--- src/rtl/countdown_sched_pkg.sv ---
`default_nettype none
// ============================================================================
// Module   : countdown_sched_pkg
// Brief    : Shared types and constants for the countdown scheduler.
// Revision : 1.0 - initial release
// ============================================================================
package countdown_sched_pkg;

    // Width of the shared load/count-down counter and of each delay field.
    localparam int CW_DEFAULT = 3;

    // Scheduler states; encodings are fixed so the state is readable on a bus.
    typedef enum logic [1:0] {
        IDLE  = 2'd0,
        LOAD  = 2'd1,
        COUNT = 2'd2,
        ACK   = 2'd3
    } state_t;

endpackage : countdown_sched_pkg
`default_nettype wire

--- src/rtl/countdown_sched_rr_arbiter.sv ---
`default_nettype none
// ============================================================================
// Module   : rr_arbiter
// Brief    : Combinational round-robin picker. Returns the first asserted
//            request at or after the pointer, wrapping around.
// Revision : 1.0 - initial release
// ============================================================================
module rr_arbiter #(
    parameter  int NUM_REQ = 4,
    localparam int IDW     = $clog2(NUM_REQ)
) (
    input  logic [NUM_REQ-1:0] req,
    input  logic [IDW-1:0]     ptr,
    output logic [IDW-1:0]     grant,
    output logic               valid
);

    // Scan from the farthest offset back to the pointer so the nearest
    // asserted request (smallest offset from the pointer) is the last written.
    always_comb begin
        grant = '0;
        valid = 1'b0;
        for (int i = NUM_REQ - 1; i >= 0; i--) begin
            automatic int idx = (int'(ptr) + i) % NUM_REQ;
            if (req[idx]) begin
                grant = IDW'(idx);
                valid = 1'b1;
            end
        end
    end

endmodule : rr_arbiter
`default_nettype wire

--- src/rtl/countdown_sched.sv ---
`default_nettype none
// ============================================================================
// Module   : countdown_sched
// Brief    : Round-robin scheduler sharing one load/count-down counter among
//            NUM_REQ requesters. Grants a requester, loads its delay into the
//            counter, counts until done, then pulses that requester's ack.
//            Optional macro COUNTDOWN_SCHED_PAUSE_EN adds a pause input that
//            freezes counting while in COUNT.
// Revision : 1.0 - initial release
// ============================================================================
module countdown_sched
    import countdown_sched_pkg::*;
#(
    parameter  int NUM_REQ = 4,
    parameter  int CW      = CW_DEFAULT,
    localparam int IDW     = $clog2(NUM_REQ)
) (
    input  logic                  clk,
    input  logic                  reset_n,
    input  logic [NUM_REQ-1:0]    req,
    input  logic [NUM_REQ*CW-1:0] req_delay,
    output logic [NUM_REQ-1:0]    ack,
    output logic                  busy,
    output logic [IDW-1:0]        grant_id,
    output logic                  ctr_load,
    output logic [CW-1:0]         ctr_count_to,
    output logic                  ctr_count_en,
`ifdef COUNTDOWN_SCHED_PAUSE_EN
    input  logic                  pause,
`endif
    input  logic                  ctr_done
);

    state_t               state_q;
    logic [IDW-1:0]       ptr_q;
    logic [IDW-1:0]       ptr_d;
    logic [IDW-1:0]       grant_q;
    logic [CW-1:0]        count_to_q;
    logic                 load_q;
    logic                 busy_q;
    logic [NUM_REQ-1:0]   ack_q;

    logic [IDW-1:0]       arb_grant;
    logic                 arb_valid;
    logic [CW-1:0]        sel_delay;
    logic                 count_hold;

    rr_arbiter #(
        .NUM_REQ (NUM_REQ)
    ) u_rr_arbiter (
        .req   (req),
        .ptr   (ptr_q),
        .grant (arb_grant),
        .valid (arb_valid)
    );

    assign sel_delay = req_delay[int'(arb_grant)*CW +: CW];

`ifdef COUNTDOWN_SCHED_PAUSE_EN
    assign count_hold = pause;
`else
    assign count_hold = 1'b0;
`endif

    // Pointer moves to the slot just past the winner, wrapping at the top.
    always_comb begin
        if (arb_grant == IDW'(NUM_REQ - 1)) begin
            ptr_d = '0;
        end else begin
            ptr_d = arb_grant + 1'b1;
        end
    end

    // Count enable is combinational so the counter stops on the very cycle
    // it reports done; a stale done outside COUNT is ignored.
    always_comb begin
        ctr_count_en = (state_q == COUNT) && !ctr_done && !count_hold;
    end

    // Scheduler FSM with registered load/ack/busy/grant outputs.
    always_ff @(posedge clk or negedge reset_n) begin
        if (!reset_n) begin
            state_q    <= IDLE;
            ptr_q      <= '0;
            grant_q    <= '0;
            count_to_q <= '0;
            load_q     <= 1'b0;
            busy_q     <= 1'b0;
            ack_q      <= '0;
        end else begin
            load_q <= 1'b0;
            ack_q  <= '0;
            case (state_q)
                IDLE: begin
                    if (arb_valid) begin
                        grant_q    <= arb_grant;
                        count_to_q <= sel_delay;
                        ptr_q      <= ptr_d;
                        load_q     <= 1'b1;
                        busy_q     <= 1'b1;
                        state_q    <= LOAD;
                    end
                end
                LOAD: begin
                    state_q <= COUNT;
                end
                COUNT: begin
                    if (ctr_done && !count_hold) begin
                        ack_q   <= {{(NUM_REQ-1){1'b0}}, 1'b1} << grant_q;
                        state_q <= ACK;
                    end
                end
                ACK: begin
                    busy_q  <= 1'b0;
                    state_q <= IDLE;
                end
                default: begin
                    state_q <= IDLE;
                end
            endcase
        end
    end

    assign ack          = ack_q;
    assign busy         = busy_q;
    assign grant_id     = grant_q;
    assign ctr_load     = load_q;
    assign ctr_count_to = count_to_q;

endmodule : countdown_sched
`default_nettype wire

--- config.mk ---
export PLATFORM = asap7
export DESIGN_NAME = countdown_sched
export DESIGN_NICKNAME = d
export VERILOG_FILES = /design/src/rtl/countdown_sched_pkg.sv /design/src/rtl/countdown_sched_rr_arbiter.sv /design/src/rtl/countdown_sched.sv
export SDC_FILE = /design/constraint.sdc
export NUM_CORES = 1
export LEC_CHECK = 0
export ABC_AREA = 0
export BUFFER_PORTS_ARGS = -buffer_cell BUFx4_ASAP7_75t_R
export CORE_ASPECT_RATIO = 0.9
export CORE_MARGIN = 1.2
export CORE_UTILIZATION = 50
export CORNER = BC
export CTS_BUF_LIST = BUFx4_ASAP7_75t_R
export CTS_CLUSTER_DIAMETER = 40
export DETAILED_ROUTE_END_ITERATION = 6
export GPL_TIMING_DRIVEN = 0
export PLACE_DENSITY = 0.79
export REMOVE_ABC_BUFFERS = 1
export SYNTH_ARGS = -nofsm -noshare
export SYNTH_HDL_FRONTEND = slang
export SYNTH_HIERARCHICAL = 1
export SYNTH_MINIMUM_KEEP_SIZE = 0
export SYNTH_SLANG_ARGS = --single-unit
--- constraint.sdc ---
# times in ps, capacitances in fF
create_clock -name clk -period 370 [get_ports clk]
set_clock_uncertainty 20 [all_clocks]
set_input_delay 74 -clock clk [delete_from_list [all_inputs] [get_ports clk]]
set_output_delay 74 -clock clk [all_outputs]
set_load 2 [all_outputs]
--- asap7_excerpts/config.mk ---
# From asap7/config.mk (excerpt)
# A value set with ?= is a default, which the design's own settings replace.
export DONT_USE_CELLS          = *x1p*_ASAP7* *xp*_ASAP7*
export DONT_USE_CELLS          += SDF* ICG*
export PLACE_DENSITY ?= 0.60
export MIN_ROUTING_LAYER       ?= M2
export MIN_CLK_ROUTING_LAYER   ?= M4
export MAX_ROUTING_LAYER       ?= M7
--- asap7_excerpts/tech.lef ---
# From asap7/lef/asap7_tech_1x_201209.lef (excerpt)
LAYER M1
  TYPE ROUTING ;
  DIRECTION VERTICAL ;
  PITCH 0.036 ;
  WIDTH 0.018 ;
END M1
LAYER M2
  TYPE ROUTING ;
  DIRECTION HORIZONTAL ;
  WIDTH 0.018 ;
  PITCH 0.045 0.036 ;
END M2
LAYER M3
  TYPE ROUTING ;
  DIRECTION VERTICAL ;
  PITCH 0.036 ;
  WIDTH 0.018 ;
END M3
LAYER M4
  TYPE ROUTING ;
  DIRECTION HORIZONTAL ;
  PITCH 0.048 ;
  WIDTH 0.024 ;
END M4
LAYER M5
  TYPE ROUTING ;
  DIRECTION VERTICAL ;
  PITCH 0.048 ;
  WIDTH 0.024 ;
END M5
LAYER M6
  TYPE ROUTING ;
  DIRECTION HORIZONTAL ;
  PITCH 0.064 ;
  WIDTH 0.032 ;
END M6
LAYER M7
  TYPE ROUTING ;
  DIRECTION VERTICAL ;
  PITCH 0.064 ;
  WIDTH 0.032 ;
  TYPE ROUTING ;
  DIRECTION VERTICAL ;
END M7
# From asap7/lef/asap7sc7p5t_28_R_1x_220121a.lef (excerpt)
SITE asap7sc7p5t
  CLASS CORE ;
  SIZE 0.054 BY 0.270 ;
END asap7sc7p5t
--- asap7_excerpts/setRC.tcl ---
# From asap7/setRC.tcl (excerpt)
# kohm/um and fF/um, for estimates until the routed wires are extracted.
set_layer_rc -layer M2 -resistance 4.62311E-02 -capacitance 1.84542E-01
set_layer_rc -layer M3 -resistance 3.63251E-02 -capacitance 1.53955E-01
set_layer_rc -layer M4 -resistance 2.03083E-02 -capacitance 1.89434E-01
set_layer_rc -layer M5 -resistance 1.93005E-02 -capacitance 1.71593E-01
set_layer_rc -layer M6 -resistance 1.18619E-02 -capacitance 1.76146E-01
set_layer_rc -layer M7 -resistance 1.25311E-02 -capacitance 1.47030E-01
set_wire_rc -signal -resistance 3.23151E-02 -capacitance 1.73323E-01
set_wire_rc -clock -resistance 5.13971E-02 -capacitance 1.44549E-01
--- asap7_excerpts/cells.lib ---
/* An excerpt, not the whole library; the values are those that the flow read. It holds, for a
   selection of cell families, the type with the most total area after synthesis of the first run.
   It also covers part of the worst setup path after synthesis of the first run. Some of that path's
   arcs have their delay table, with only the index points near the path's slews and loads. Of an
   arc's conditions, only those that set its delay on the path are kept. All files have the units
   and conditions of the first. Everything else is left out. */
/* asap7/lib/NLDM/asap7sc7p5t_AO_RVT_FF_nldm_211120.lib.gz */
library (asap7sc7p5t_AO_RVT_FF_nldm_211120) {
  delay_model : table_lookup;
  capacitive_load_unit (1,ff);
  leakage_power_unit : "1pW";
  time_unit : "1ps";
  voltage_unit : "1V";
  nom_temperature : 0;
  nom_voltage : 0.77;
  operating_conditions (PVT_0P77V_0C) {
    process : 1;
    temperature : 0;
    voltage : 0.77;
  }
  lu_table_template (delay_template_7x7_x1) {
    variable_1 : input_net_transition;
    variable_2 : total_output_net_capacitance;
  }
  cell (AO21x1_ASAP7_75t_R) {
    area : 0.08748;
    leakage_power () {
      value : 82.0151;
    }
    pin (Y) {
      direction : output;
      function : "(A1 * A2) + (B)";
    }
    pin (A1) {
      direction : input;
      capacitance : 0.620008;
      rise_capacitance : 0.620008;
      fall_capacitance : 0.611597;
    }
    pin (A2) {
      direction : input;
      capacitance : 0.634173;
      rise_capacitance : 0.634173;
      fall_capacitance : 0.634001;
    }
    pin (B) {
      direction : input;
      capacitance : 0.634463;
      rise_capacitance : 0.626818;
      fall_capacitance : 0.634463;
    }
  }
  cell (AO221x2_ASAP7_75t_R) {
    area : 0.16038;
    pin (Y) {
      direction : output;
      function : "(A1 * A2) + (B1 * B2) + (C)";
      timing () {
        related_pin : "C";
        timing_sense : positive_unate;
        timing_type : combinational;
        when : "(A1 * !A2 * B1 * !B2)";
        cell_fall (delay_template_7x7_x1) {
          index_1 ("5, 10");
          index_2 ("1.44, 2.88");
          values ( \
            "25.6064, 28.5583", \
            "26.7387, 29.6882" \
          );
        }
      }
    }
    pin (A1) {
      direction : input;
      capacitance : 0.523944;
      rise_capacitance : 0.516695;
      fall_capacitance : 0.523944;
    }
    pin (A2) {
      direction : input;
      capacitance : 0.489429;
      rise_capacitance : 0.487333;
      fall_capacitance : 0.489429;
    }
    pin (B1) {
      direction : input;
      capacitance : 0.570629;
      rise_capacitance : 0.570541;
      fall_capacitance : 0.570629;
    }
    pin (B2) {
      direction : input;
      capacitance : 0.537131;
      rise_capacitance : 0.537131;
      fall_capacitance : 0.532441;
    }
    pin (C) {
      direction : input;
      capacitance : 0.533998;
      rise_capacitance : 0.526702;
      fall_capacitance : 0.533998;
    }
  }
}
/* asap7/lib/NLDM/asap7sc7p5t_INVBUF_RVT_FF_nldm_220122.lib.gz */
library (asap7sc7p5t_INVBUF_RVT_FF_nldm_211120) {
  lu_table_template (delay_template_7x7_x1) {
    variable_1 : input_net_transition;
    variable_2 : total_output_net_capacitance;
  }
  cell (BUFx6f_ASAP7_75t_R) {
    area : 0.1458;
    pin (Y) {
      direction : output;
      function : "A";
      timing () {
        related_pin : "A";
        timing_sense : positive_unate;
        timing_type : combinational;
        cell_fall (delay_template_7x7_x1) {
          index_1 ("10, 20, 40");
          index_2 ("5.76, 11.52, 23.04");
          values ( \
            "14.9841, 17.745, 22.5971", \
            "18.0847, 20.795, 25.6444", \
            "22.59, 25.426, 30.38" \
          );
        }
      }
    }
    pin (A) {
      direction : input;
      capacitance : 1.33316;
      rise_capacitance : 1.33316;
      fall_capacitance : 1.32962;
    }
  }
  cell (INVx1_ASAP7_75t_R) {
    area : 0.04374;
    leakage_power () {
      value : 32.6162;
    }
    pin (Y) {
      direction : output;
      function : "!A";
    }
    pin (A) {
      direction : input;
      capacitance : 0.683716;
      rise_capacitance : 0.683678;
      fall_capacitance : 0.683716;
    }
  }
  cell (INVx2_ASAP7_75t_R) {
    area : 0.05832;
    pin (Y) {
      direction : output;
      function : "!A";
      timing () {
        related_pin : "A";
        timing_sense : negative_unate;
        timing_type : combinational;
        cell_fall (delay_template_7x7_x1) {
          index_1 ("5, 10");
          index_2 ("1.44, 2.88");
          values ( \
            "4.47426, 6.20442", \
            "5.5889, 7.70026" \
          );
        }
      }
    }
    pin (A) {
      direction : input;
      capacitance : 1.32045;
      rise_capacitance : 1.31949;
      fall_capacitance : 1.32045;
    }
  }
}
/* asap7/lib/NLDM/asap7sc7p5t_OA_RVT_FF_nldm_211120.lib.gz */
library (asap7sc7p5t_OA_RVT_FF_nldm_211120) {
  lu_table_template (delay_template_7x7_x1) {
    variable_1 : input_net_transition;
    variable_2 : total_output_net_capacitance;
  }
  cell (OA211x2_ASAP7_75t_R) {
    area : 0.11664;
    pin (Y) {
      direction : output;
      function : "(A1 * B * C) + (A2 * B * C)";
      timing () {
        related_pin : "B";
        timing_sense : positive_unate;
        timing_type : combinational;
        when : "(A1 * A2 * C)";
        cell_fall (delay_template_7x7_x1) {
          index_1 ("5, 10, 20");
          index_2 ("1.44, 2.88");
          values ( \
            "25.5709, 28.4498", \
            "27.1545, 30.0301", \
            "30.2822, 33.1619" \
          );
        }
      }
      timing () {
        related_pin : "C";
        timing_sense : positive_unate;
        timing_type : combinational;
        when : "(A1 * A2 * B)";
        cell_fall (delay_template_7x7_x1) {
          index_1 ("5, 10");
          index_2 ("1.44, 2.88, 5.76");
          values ( \
            "27.1437, 30.0481, 34.6625", \
            "28.6706, 31.5883, 36.2155" \
          );
        }
      }
    }
    pin (A1) {
      direction : input;
      capacitance : 0.541166;
      rise_capacitance : 0.536639;
      fall_capacitance : 0.541166;
    }
    pin (A2) {
      direction : input;
      capacitance : 0.570419;
      rise_capacitance : 0.570067;
      fall_capacitance : 0.570419;
    }
    pin (B) {
      direction : input;
      capacitance : 0.437017;
      rise_capacitance : 0.437017;
      fall_capacitance : 0.430291;
    }
    pin (C) {
      direction : input;
      capacitance : 0.447261;
      rise_capacitance : 0.447261;
      fall_capacitance : 0.439142;
    }
  }
}
/* asap7/lib/NLDM/asap7sc7p5t_SIMPLE_RVT_FF_nldm_211120.lib.gz */
library (asap7sc7p5t_SIMPLE_RVT_FF_nldm_250407) {
  lu_table_template (delay_template_7x7) {
    variable_1 : input_net_transition;
    variable_2 : total_output_net_capacitance;
  }
  cell (OR2x2_ASAP7_75t_R) {
    area : 0.08748;
    pin (Y) {
      direction : output;
      function : "(A) + (B)";
      timing () {
        related_pin : "A";
        timing_sense : positive_unate;
        timing_type : combinational;
        cell_fall (delay_template_7x7) {
          index_1 ("5, 10");
          index_2 ("1.44, 2.88, 5.76");
          values ( \
            "16.6202, 19.0773, 23.1727", \
            "17.8061, 20.2612, 24.362" \
          );
        }
      }
    }
    pin (A) {
      direction : input;
      capacitance : 0.574119;
      rise_capacitance : 0.561511;
      fall_capacitance : 0.574119;
    }
    pin (B) {
      direction : input;
      capacitance : 0.572042;
      rise_capacitance : 0.572042;
      fall_capacitance : 0.571471;
    }
  }
}
/* asap7/lib/NLDM/asap7sc7p5t_SEQ_RVT_FF_nldm_220123.lib */
library (asap7sc7p5t_SEQ_RVT_FF_nldm_220123) {
  cell (DFFASRHQNx1_ASAP7_75t_R) {
    area : 0.37908;
    leakage_power () {
      value : 190.671;
    }
    pin (QN) {
      direction : output;
      function : "IQN";
    }
    pin (CLK) {
      direction : input;
      capacitance : 0.503152;
      rise_capacitance : 0.503152;
      fall_capacitance : 0.502958;
    }
    pin (D) {
      direction : input;
      capacitance : 0.623429;
      rise_capacitance : 0.623429;
      fall_capacitance : 0.620511;
    }
    pin (RESETN) {
      direction : input;
      capacitance : 0.802909;
      rise_capacitance : 0.802909;
      fall_capacitance : 0.800303;
    }
    pin (SETN) {
      direction : input;
      capacitance : 1.16446;
      rise_capacitance : 1.16211;
      fall_capacitance : 1.16446;
    }
    ff (IQN,IQNN) {
      clear : "!SETN";
      clocked_on : "CLK";
      next_state : "!D";
      preset : "!RESETN";
    }
  }
}
The excerpt's cells in the synthesized netlist of the first run.
Instances and area: DFFASRHQNx1 (number 15, area 5.686 um^2); INVx1 (number 18, area 0.787 um^2); AO21x1 (number 7, area 0.612 um^2); OA211x2 (number 4, area 0.467 um^2); OR2x2 (number 4, area 0.350 um^2); AO221x2 (number 2, area 0.321 um^2); BUFx6f (number 1, area 0.146 um^2); INVx2 (number 2, area 0.117 um^2); other types (16) (number 31, area 3.310 um^2); all cells (number 84, area 11.795 um^2).

Cell delays on the worst setup path before layout of the first run. No wires, ideal clock.

Path type: input port to flip-flop. Arrival at the input port: 74.0 ps.

Arcs: INVx2 (timing arc A->Y, edges rise->fall, input transition 0.0 ps, load 1.85 fF, cell delay 3.7 ps, arrival at the output 77.7 ps); OR3x1 (timing arc B->Y, edges fall->fall, input transition 4.7 ps, load 0.43 fF, cell delay 18.1 ps, arrival at the output 95.9 ps); OA211x2 (timing arc B->Y, edges fall->fall, input transition 7.5 ps, load 1.33 fF, cell delay 26.1 ps, arrival at the output 122.0 ps); BUFx6f (timing arc A->Y, edges fall->fall, input transition 11.0 ps, load 6.22 fF, cell delay 15.5 ps, arrival at the output 137.5 ps); OR2x2 (timing arc A->Y, edges fall->fall, input transition 8.7 ps, load 0.44 fF, cell delay 15.8 ps, arrival at the output 153.3 ps); OA211x2 (timing arc C->Y, edges fall->fall, input transition 5.5 ps, load 0.53 fF, cell delay 25.5 ps, arrival at the output 178.8 ps); AO221x2 (timing arc C->Y, edges fall->fall, input transition 9.0 ps, load 0.62 fF, cell delay 24.8 ps, arrival at the output 203.6 ps).

Arrival: 203.6 ps. Required time: 344.3 ps. Slack: 140.7 ps.

==> flow_summary.ini, run 1 <==
[pwr]
power.total_uw = 333
powerDensity_nw_per_um2 = 20000
p_comb_share_pct = 53.0
vdd_drop_max_uv = 7030
swShare_pct = 35.0
power.leakage_nw = 8.31
pwr-share-seq_pct = 33.8
clkPwrFrac_pct = 13.2
power_switching_uw = 116
intPower_uw = 216

[cells_and_area]
drive_gt1_share_pct = 44.3
nNetsFinal = 151
fin_cells = 163
fillers = 121
areaGrowthSynthToFinish_pct = 41.3
n_antenna_cell = 0
final_util_pct = 76.0
post-route-cell-area_um2 = 16.7

[timing]
slew_viol_final = 0
fmax_ghz = 4.07
worst_pin_slew_ps = 52.2
hold_violations = 0
period_share_pct = 66.4
relSlewSlack_pct = 83.7
setup_viol = 0
setup_ws_ps = 124
holdWs_ps = 18.6
fin_tns_setup_ps = 0
rsz0062_at_grt = false
layout_min_cycle_time_ps = 246

[placed_design]
dpl.cell_count = 159
hpwl_um = 185
place_ws_ps = 117
portBuffers = 30
gp_congestion = 0.511
placed_cell_area_um2 = 16.3

[clocking]
numCtsBuffers = 3
cts_setup_buffers = 0
clk_path_buf_depth = 2
ctsResizeCount = 0
tritoncts = done
cts_sinks = 15
clk_latency_ps = 36
hold_buffers = 0
root_buffer = BUFx4
htree_levels = 1
clkTransAtPathRegs_ps = 13

[logic_synthesis]
postSynthAreaPerCell_um2 = 0.140
synth_seq_cells = 15
synthSimpleGateAreaFrac_pct = 19.0
yosys-top-cells-area = DFFASRHQNx1 48%, INVx1 6.7%, AO21x1 5.2%
synth-xor-area-share_pct = 2.72
synthAdderAreaFrac_pct = 0
synth_warnings = 33
synth_seq_area_share_pct = 48.2
synthesis.area_um2 = 11.8
yosysTopAreaCell = DFFASRHQNx1
synth_comb_area_leader = compound AO/OA/AOI/OAI gates
synth-compound-area-share_pct = 20.8
ys.flop_type = DFFASRHQNx1
yosysTopAreaCellShare_pct = 48.2
yosys.cell_types.count = 24
async_reset_ff_share_pct = 100
synth_cells = 84

[route]
vias_per_cell = 5.35
drtIter0Drc = 22
wl_m3_um = 99
wl_m2_um = 81
wl_um = 215
drc = 0
ant_nets = 0
first_pass_iters = 3
via_count = 872
wire_per_inst_um = 1.32
dr_wl_m4_um = 24
topRoutingLayerUsed = M5

[worst_setup_path]
worstSetupEndpointType = primary output
critPathBufInv = 2
worst-path-stages = 3
r2r_cells = 7
crit_family = flip-flops
slowest_stage = DFFASRHQNx1
worstSetupPathType = flop to primary output
critPathRequiredTime_ps = 276
worstSetupStartpointType = flop
worstPathArrival_ps = 152
cp_max_fo = 6
path_cells = INVx1, AND3x1, BUFx4
cpPeakStageDelay_ps = 61

[grt]
grt_overflow = 0
grt_pass1_vias = 849
grt_max_degree = 16
grt_pass1_wl_um = 371
track_usage_pct = 5.41

[floorplan]
num_rows = 16
initial_core_util_pct = 53.8
die-area_um2 = 52.7
die_x_um = 7.52
io_pins = 31
design.core.area_um2 = 21.9
die_h_um = 7.01

[run_status]
outcome = finished, final reports clean

[flow_run]
cap_violations = 0

[hold_path]
hold_path.class = input port to async pin
worst paths after layout:
kind / start / end / slack [ps]
min: reset_n / ack[0] / 19
max reg2reg: ptr_q[1] / ctr_count_to[0] / 148
min in group clk: grant_id[1] / ack[0] / 25
max in group asynchronous: reset_n / grant_id[0] / 300
min reg2reg: grant_id[1] / ack[0] / 25
max: state_q[1] / ctr_count_en / 124
placed cells by master, fill, tap and decap left out, types with 2 or more instances in the layout:
master	synthesis	final
OA211x2	4	4
AND3x1	6	6
OA21x2	5	5
BUFx4	0	34
DFFASRHQNx1	15	15
INVx2	2	2
AND2x2	3	3
NAND2x1	5	5
AO21x1	7	7
INVx1	18	18
AO221x2	2	2
TIEHIx1	1	15
OR2x2	4	4
cells in the mapped netlist (all sizes together), types with 3 or more instances:
| cell type | instances |
|---|---|
| INV | 20 |
| DFFASRHQN | 15 |
| AO21 | 7 |
| AND3 | 6 |
| NAND2 | 5 |
| OA21 | 5 |
| OA211 | 4 |
| OR2 | 4 |
| AND2 | 3 |
| AO221 | 3 |
flip-flops by register name (all words and copies together), names as in the netlist:
| signal | flops |
|---|---|
| ctr_load | 1 |
| state_q | 2 |
| busy | 1 |
| ctr_count_to | 3 |
| ptr_q | 2 |
| ack | 4 |
| grant_id | 2 |
kinds of logic after synthesis:
| group | after synthesis |
|---|---|
| AO/OA/AOI/OAI | 22 |
| XOR/XNOR | 2 |
| buffers and inverters | 21 |
| flip-flops | 15 |
| other | 1 |
| AND/OR/NAND/NOR | 23 |
final cells by class:
cell class                      count  area [µm²]  share of cell area [%]
Inverter                           20       0.904                    5.42
Tie cell                           15       0.656                    3.94
Multi-Input combinational cell     47        5.02                    30.1
Sequential cell                    15        5.69                    34.1
Clock buffer                        4       0.408                    2.45
Tap cell                           32       0.933                    5.60
Timing Repair Buffer               30        3.06                    18.4
metal layers:
| layer | up-vias | track usage (%) |
|---|---|---|
| M1 | 353 | - |
| M2 | 447 | 11.1 |
| M3 | 56 | 10.4 |
| M4 | 16 | 2.39 |
| M5 | 0 | 2.73 |
| M6 | 0 | 0 |
| M7 | - | 0 |
power by group through the flow:
stage | Combinational, mW | Sequential (mW) | Clock, mW
after detailed placement | 0.178 | 0.114 | 0
after CTS | 0.178 | 0.113 | 0.0444
after global placement | 0.176 | 0.113 | 0
final | 0.177 | 0.112 | 0.0439
after global routing | 0.186 | 0.115 | 0.0466
after floorplan | 0.128 | 0.112 | 0
Note: power is estimated with default switching activity, not from simulation.
==> run 2, diff against run 1 <==
==> constraint.sdc (replaced) <==
# times in ps, capacitances in fF
create_clock -name clk -period 243 [get_ports clk]
set_clock_uncertainty 20 [all_clocks]
set_input_delay 48.6 -clock clk [delete_from_list [all_inputs] [get_ports clk]]
set_output_delay 48.6 -clock clk [all_outputs]
set_load 2 [all_outputs]
==> run 2 against run 1 <==
Setup slack got worse by 100 ps; register-to-register slack got worse by 130 ps; critical path depth rose by 4; combinational power rose by 53%; first-iteration DRC count rose by 9.1%; design area rose by 0.44%; sequential cell count did not move; non-clock buffer count rose by 1; cell count rose by 0.61%; sequential power rose by 53%; clock power rose by 53%; via count rose by 0.69%; highest routed layer unchanged.
==> flow_summary.ini, run 2 (synthesized netlist as in run 1, its figures left out) <==
[run_status]
outcome = finished, final reports clean

[clocking]
clk_path_buf_depth = 2
clkTransAtPathRegs_ps = 13
clk_latency_ps = 36
cts_sinks = 15
tritoncts = done
numCtsBuffers = 3
root_buffer = BUFx4
htree_levels = 1
ctsResizeCount = 0

[timing]
period_share_pct = 91.6
fin_tns_setup_ps = 0
fmax_ghz = 4.49
setup_ws_ps = 20.5
layout_min_cycle_time_ps = 223
hold_violations = 0
relSlewSlack_pct = 83.8
rsz0062_at_grt = false
setup_viol = 0
slew_viol_final = 0
worst_pin_slew_ps = 51.8

[floorplan]
die_h_um = 7.01
initial_core_util_pct = 53.8
num_rows = 16
design.core.area_um2 = 21.9
io_pins = 31
die-area_um2 = 52.7
die_x_um = 7.52

[worst_setup_path]
worstSetupEndpointType = flop
cp_max_fo = 9
worstSetupStartpointType = flop
path_cells = INVx1, NAND2x1, AO21x1, OA211x2, INVx1, OA211x2, AO221x2
cpPeakStageDelay_ps = 40
critPathRequiredTime_ps = 246
slowest_stage = DFFASRHQNx1
critPathBufInv = 2
crit_family = compound AO/OA/AOI/OAI gates
worstPathArrival_ps = 226
worstSetupPathType = flop to flop

[hold_path]
hold_path.class = input port to async pin

[placed_design]
gp_congestion = 0.511
portBuffers = 30
place_ws_ps = 14.9
hpwl_um = 185

[cells_and_area]
nNetsFinal = 152
areaGrowthSynthToFinish_pct = 41.9
largest_reg_flops = 4
drive_gt1_share_pct = 44.7
mostFrequentLayoutCells = 34 x BUFx4, 18 x INVx1, 15 x DFFASRHQNx1, 15 x TIEHIx1, 7 x AO21x1
final_common_cell = BUFx4
n_antenna_cell = 0
fillers = 119

[grt]
track_usage_pct = 5.46
grt_pass1_vias = 855
grt_pass1_wl_um = 373
grt_overflow = 0
grt_max_degree = 16

[route]
drc = 0
first_pass_iters = 2
vias_per_cell = 5.35
ant_nets = 0
wire_per_inst_um = 1.33
wl_um = 218
via_count = 878
drtIter0Drc = 24

[pwr]
power.total_uw = 508
power.leakage_nw = 8.35
powerDensity_nw_per_um2 = 30300
vdd_drop_max_uv = 10700

[flow_run]
cap_violations = 0
[run 2: cell count changes in the layout (fill, tap and decap cells not counted), sizes merged]
| cell | delta |
|---|---|
| BUF | +1 |
[run 2: area by class of cell]
| class | instances | area (µm²) | share of cell area [%] |
|---|---|---|---|
| repair buffers | 31 | 3.13 | 18.7 |
| tie cells | 15 | 0.656 | 3.92 |
| inverters | 20 | 0.904 | 5.40 |
| flip-flops and latches | 15 | 5.69 | 34.0 |
| clock buffers | 4 | 0.408 | 2.44 |
| multi-input cells | 47 | 5.02 | 30.0 |
| well taps | 32 | 0.933 | 5.57 |
[run 2: power breakdown]
part / internal, mW / switching [mW]
Clock: 0.0392 / 0.0279
Combinational: 0.148 / 0.121
Sequential: 0.142 / 0.0288
Total: 0.330 / 0.178
[run 2: repair_timing]
action / CTS / global route
setup buffers: 0 / 0
setup endpoints to repair: 0 / 0
hold buffers: 1 / 0
endpoints found under the hold margin: 15 / 0
[run 2: layer usage]
metal	vias up	routed length, µm	global-route usage (%)
M7	-	0	0
M2	454	82	11.1
M1	355	-	-
M3	52	100	10.4
M6	0	0	0
M5	0	11	2.97
M4	17	23	2.39
[run 2: final timing paths]
path / from / depth (start not counted) / end / slack (ps)
max reg2reg: ptr_q[1] / 7 / ctr_count_to[0] / 20
min: reset_n / 2 / ack[0] / 5
min reg2reg: grant_id[1] / 1 / ack[0] / 24
max in group asynchronous: reset_n / 2 / grant_id[0] / 187
min in group clk: grant_id[1] / 1 / ack[0] / 24
max: ptr_q[1] / 7 / ctr_count_to[0] / 20
[run 2: per-stage QoR]
step | hold slack [ps] | util [%] | cells | area [µm²]
floorplan | 11.7 | - | 97 | 12.3
global placement | 22.8 | 74.1 | 159 | 16.3
detailed placement | 24.3 | 74.1 | 159 | 16.3
CTS | 4.97 | 76.3 | 164 | 16.7
global route | 4.83 | 76.3 | 164 | 16.7
finish | 4.72 | 76.3 | 164 | 16.7
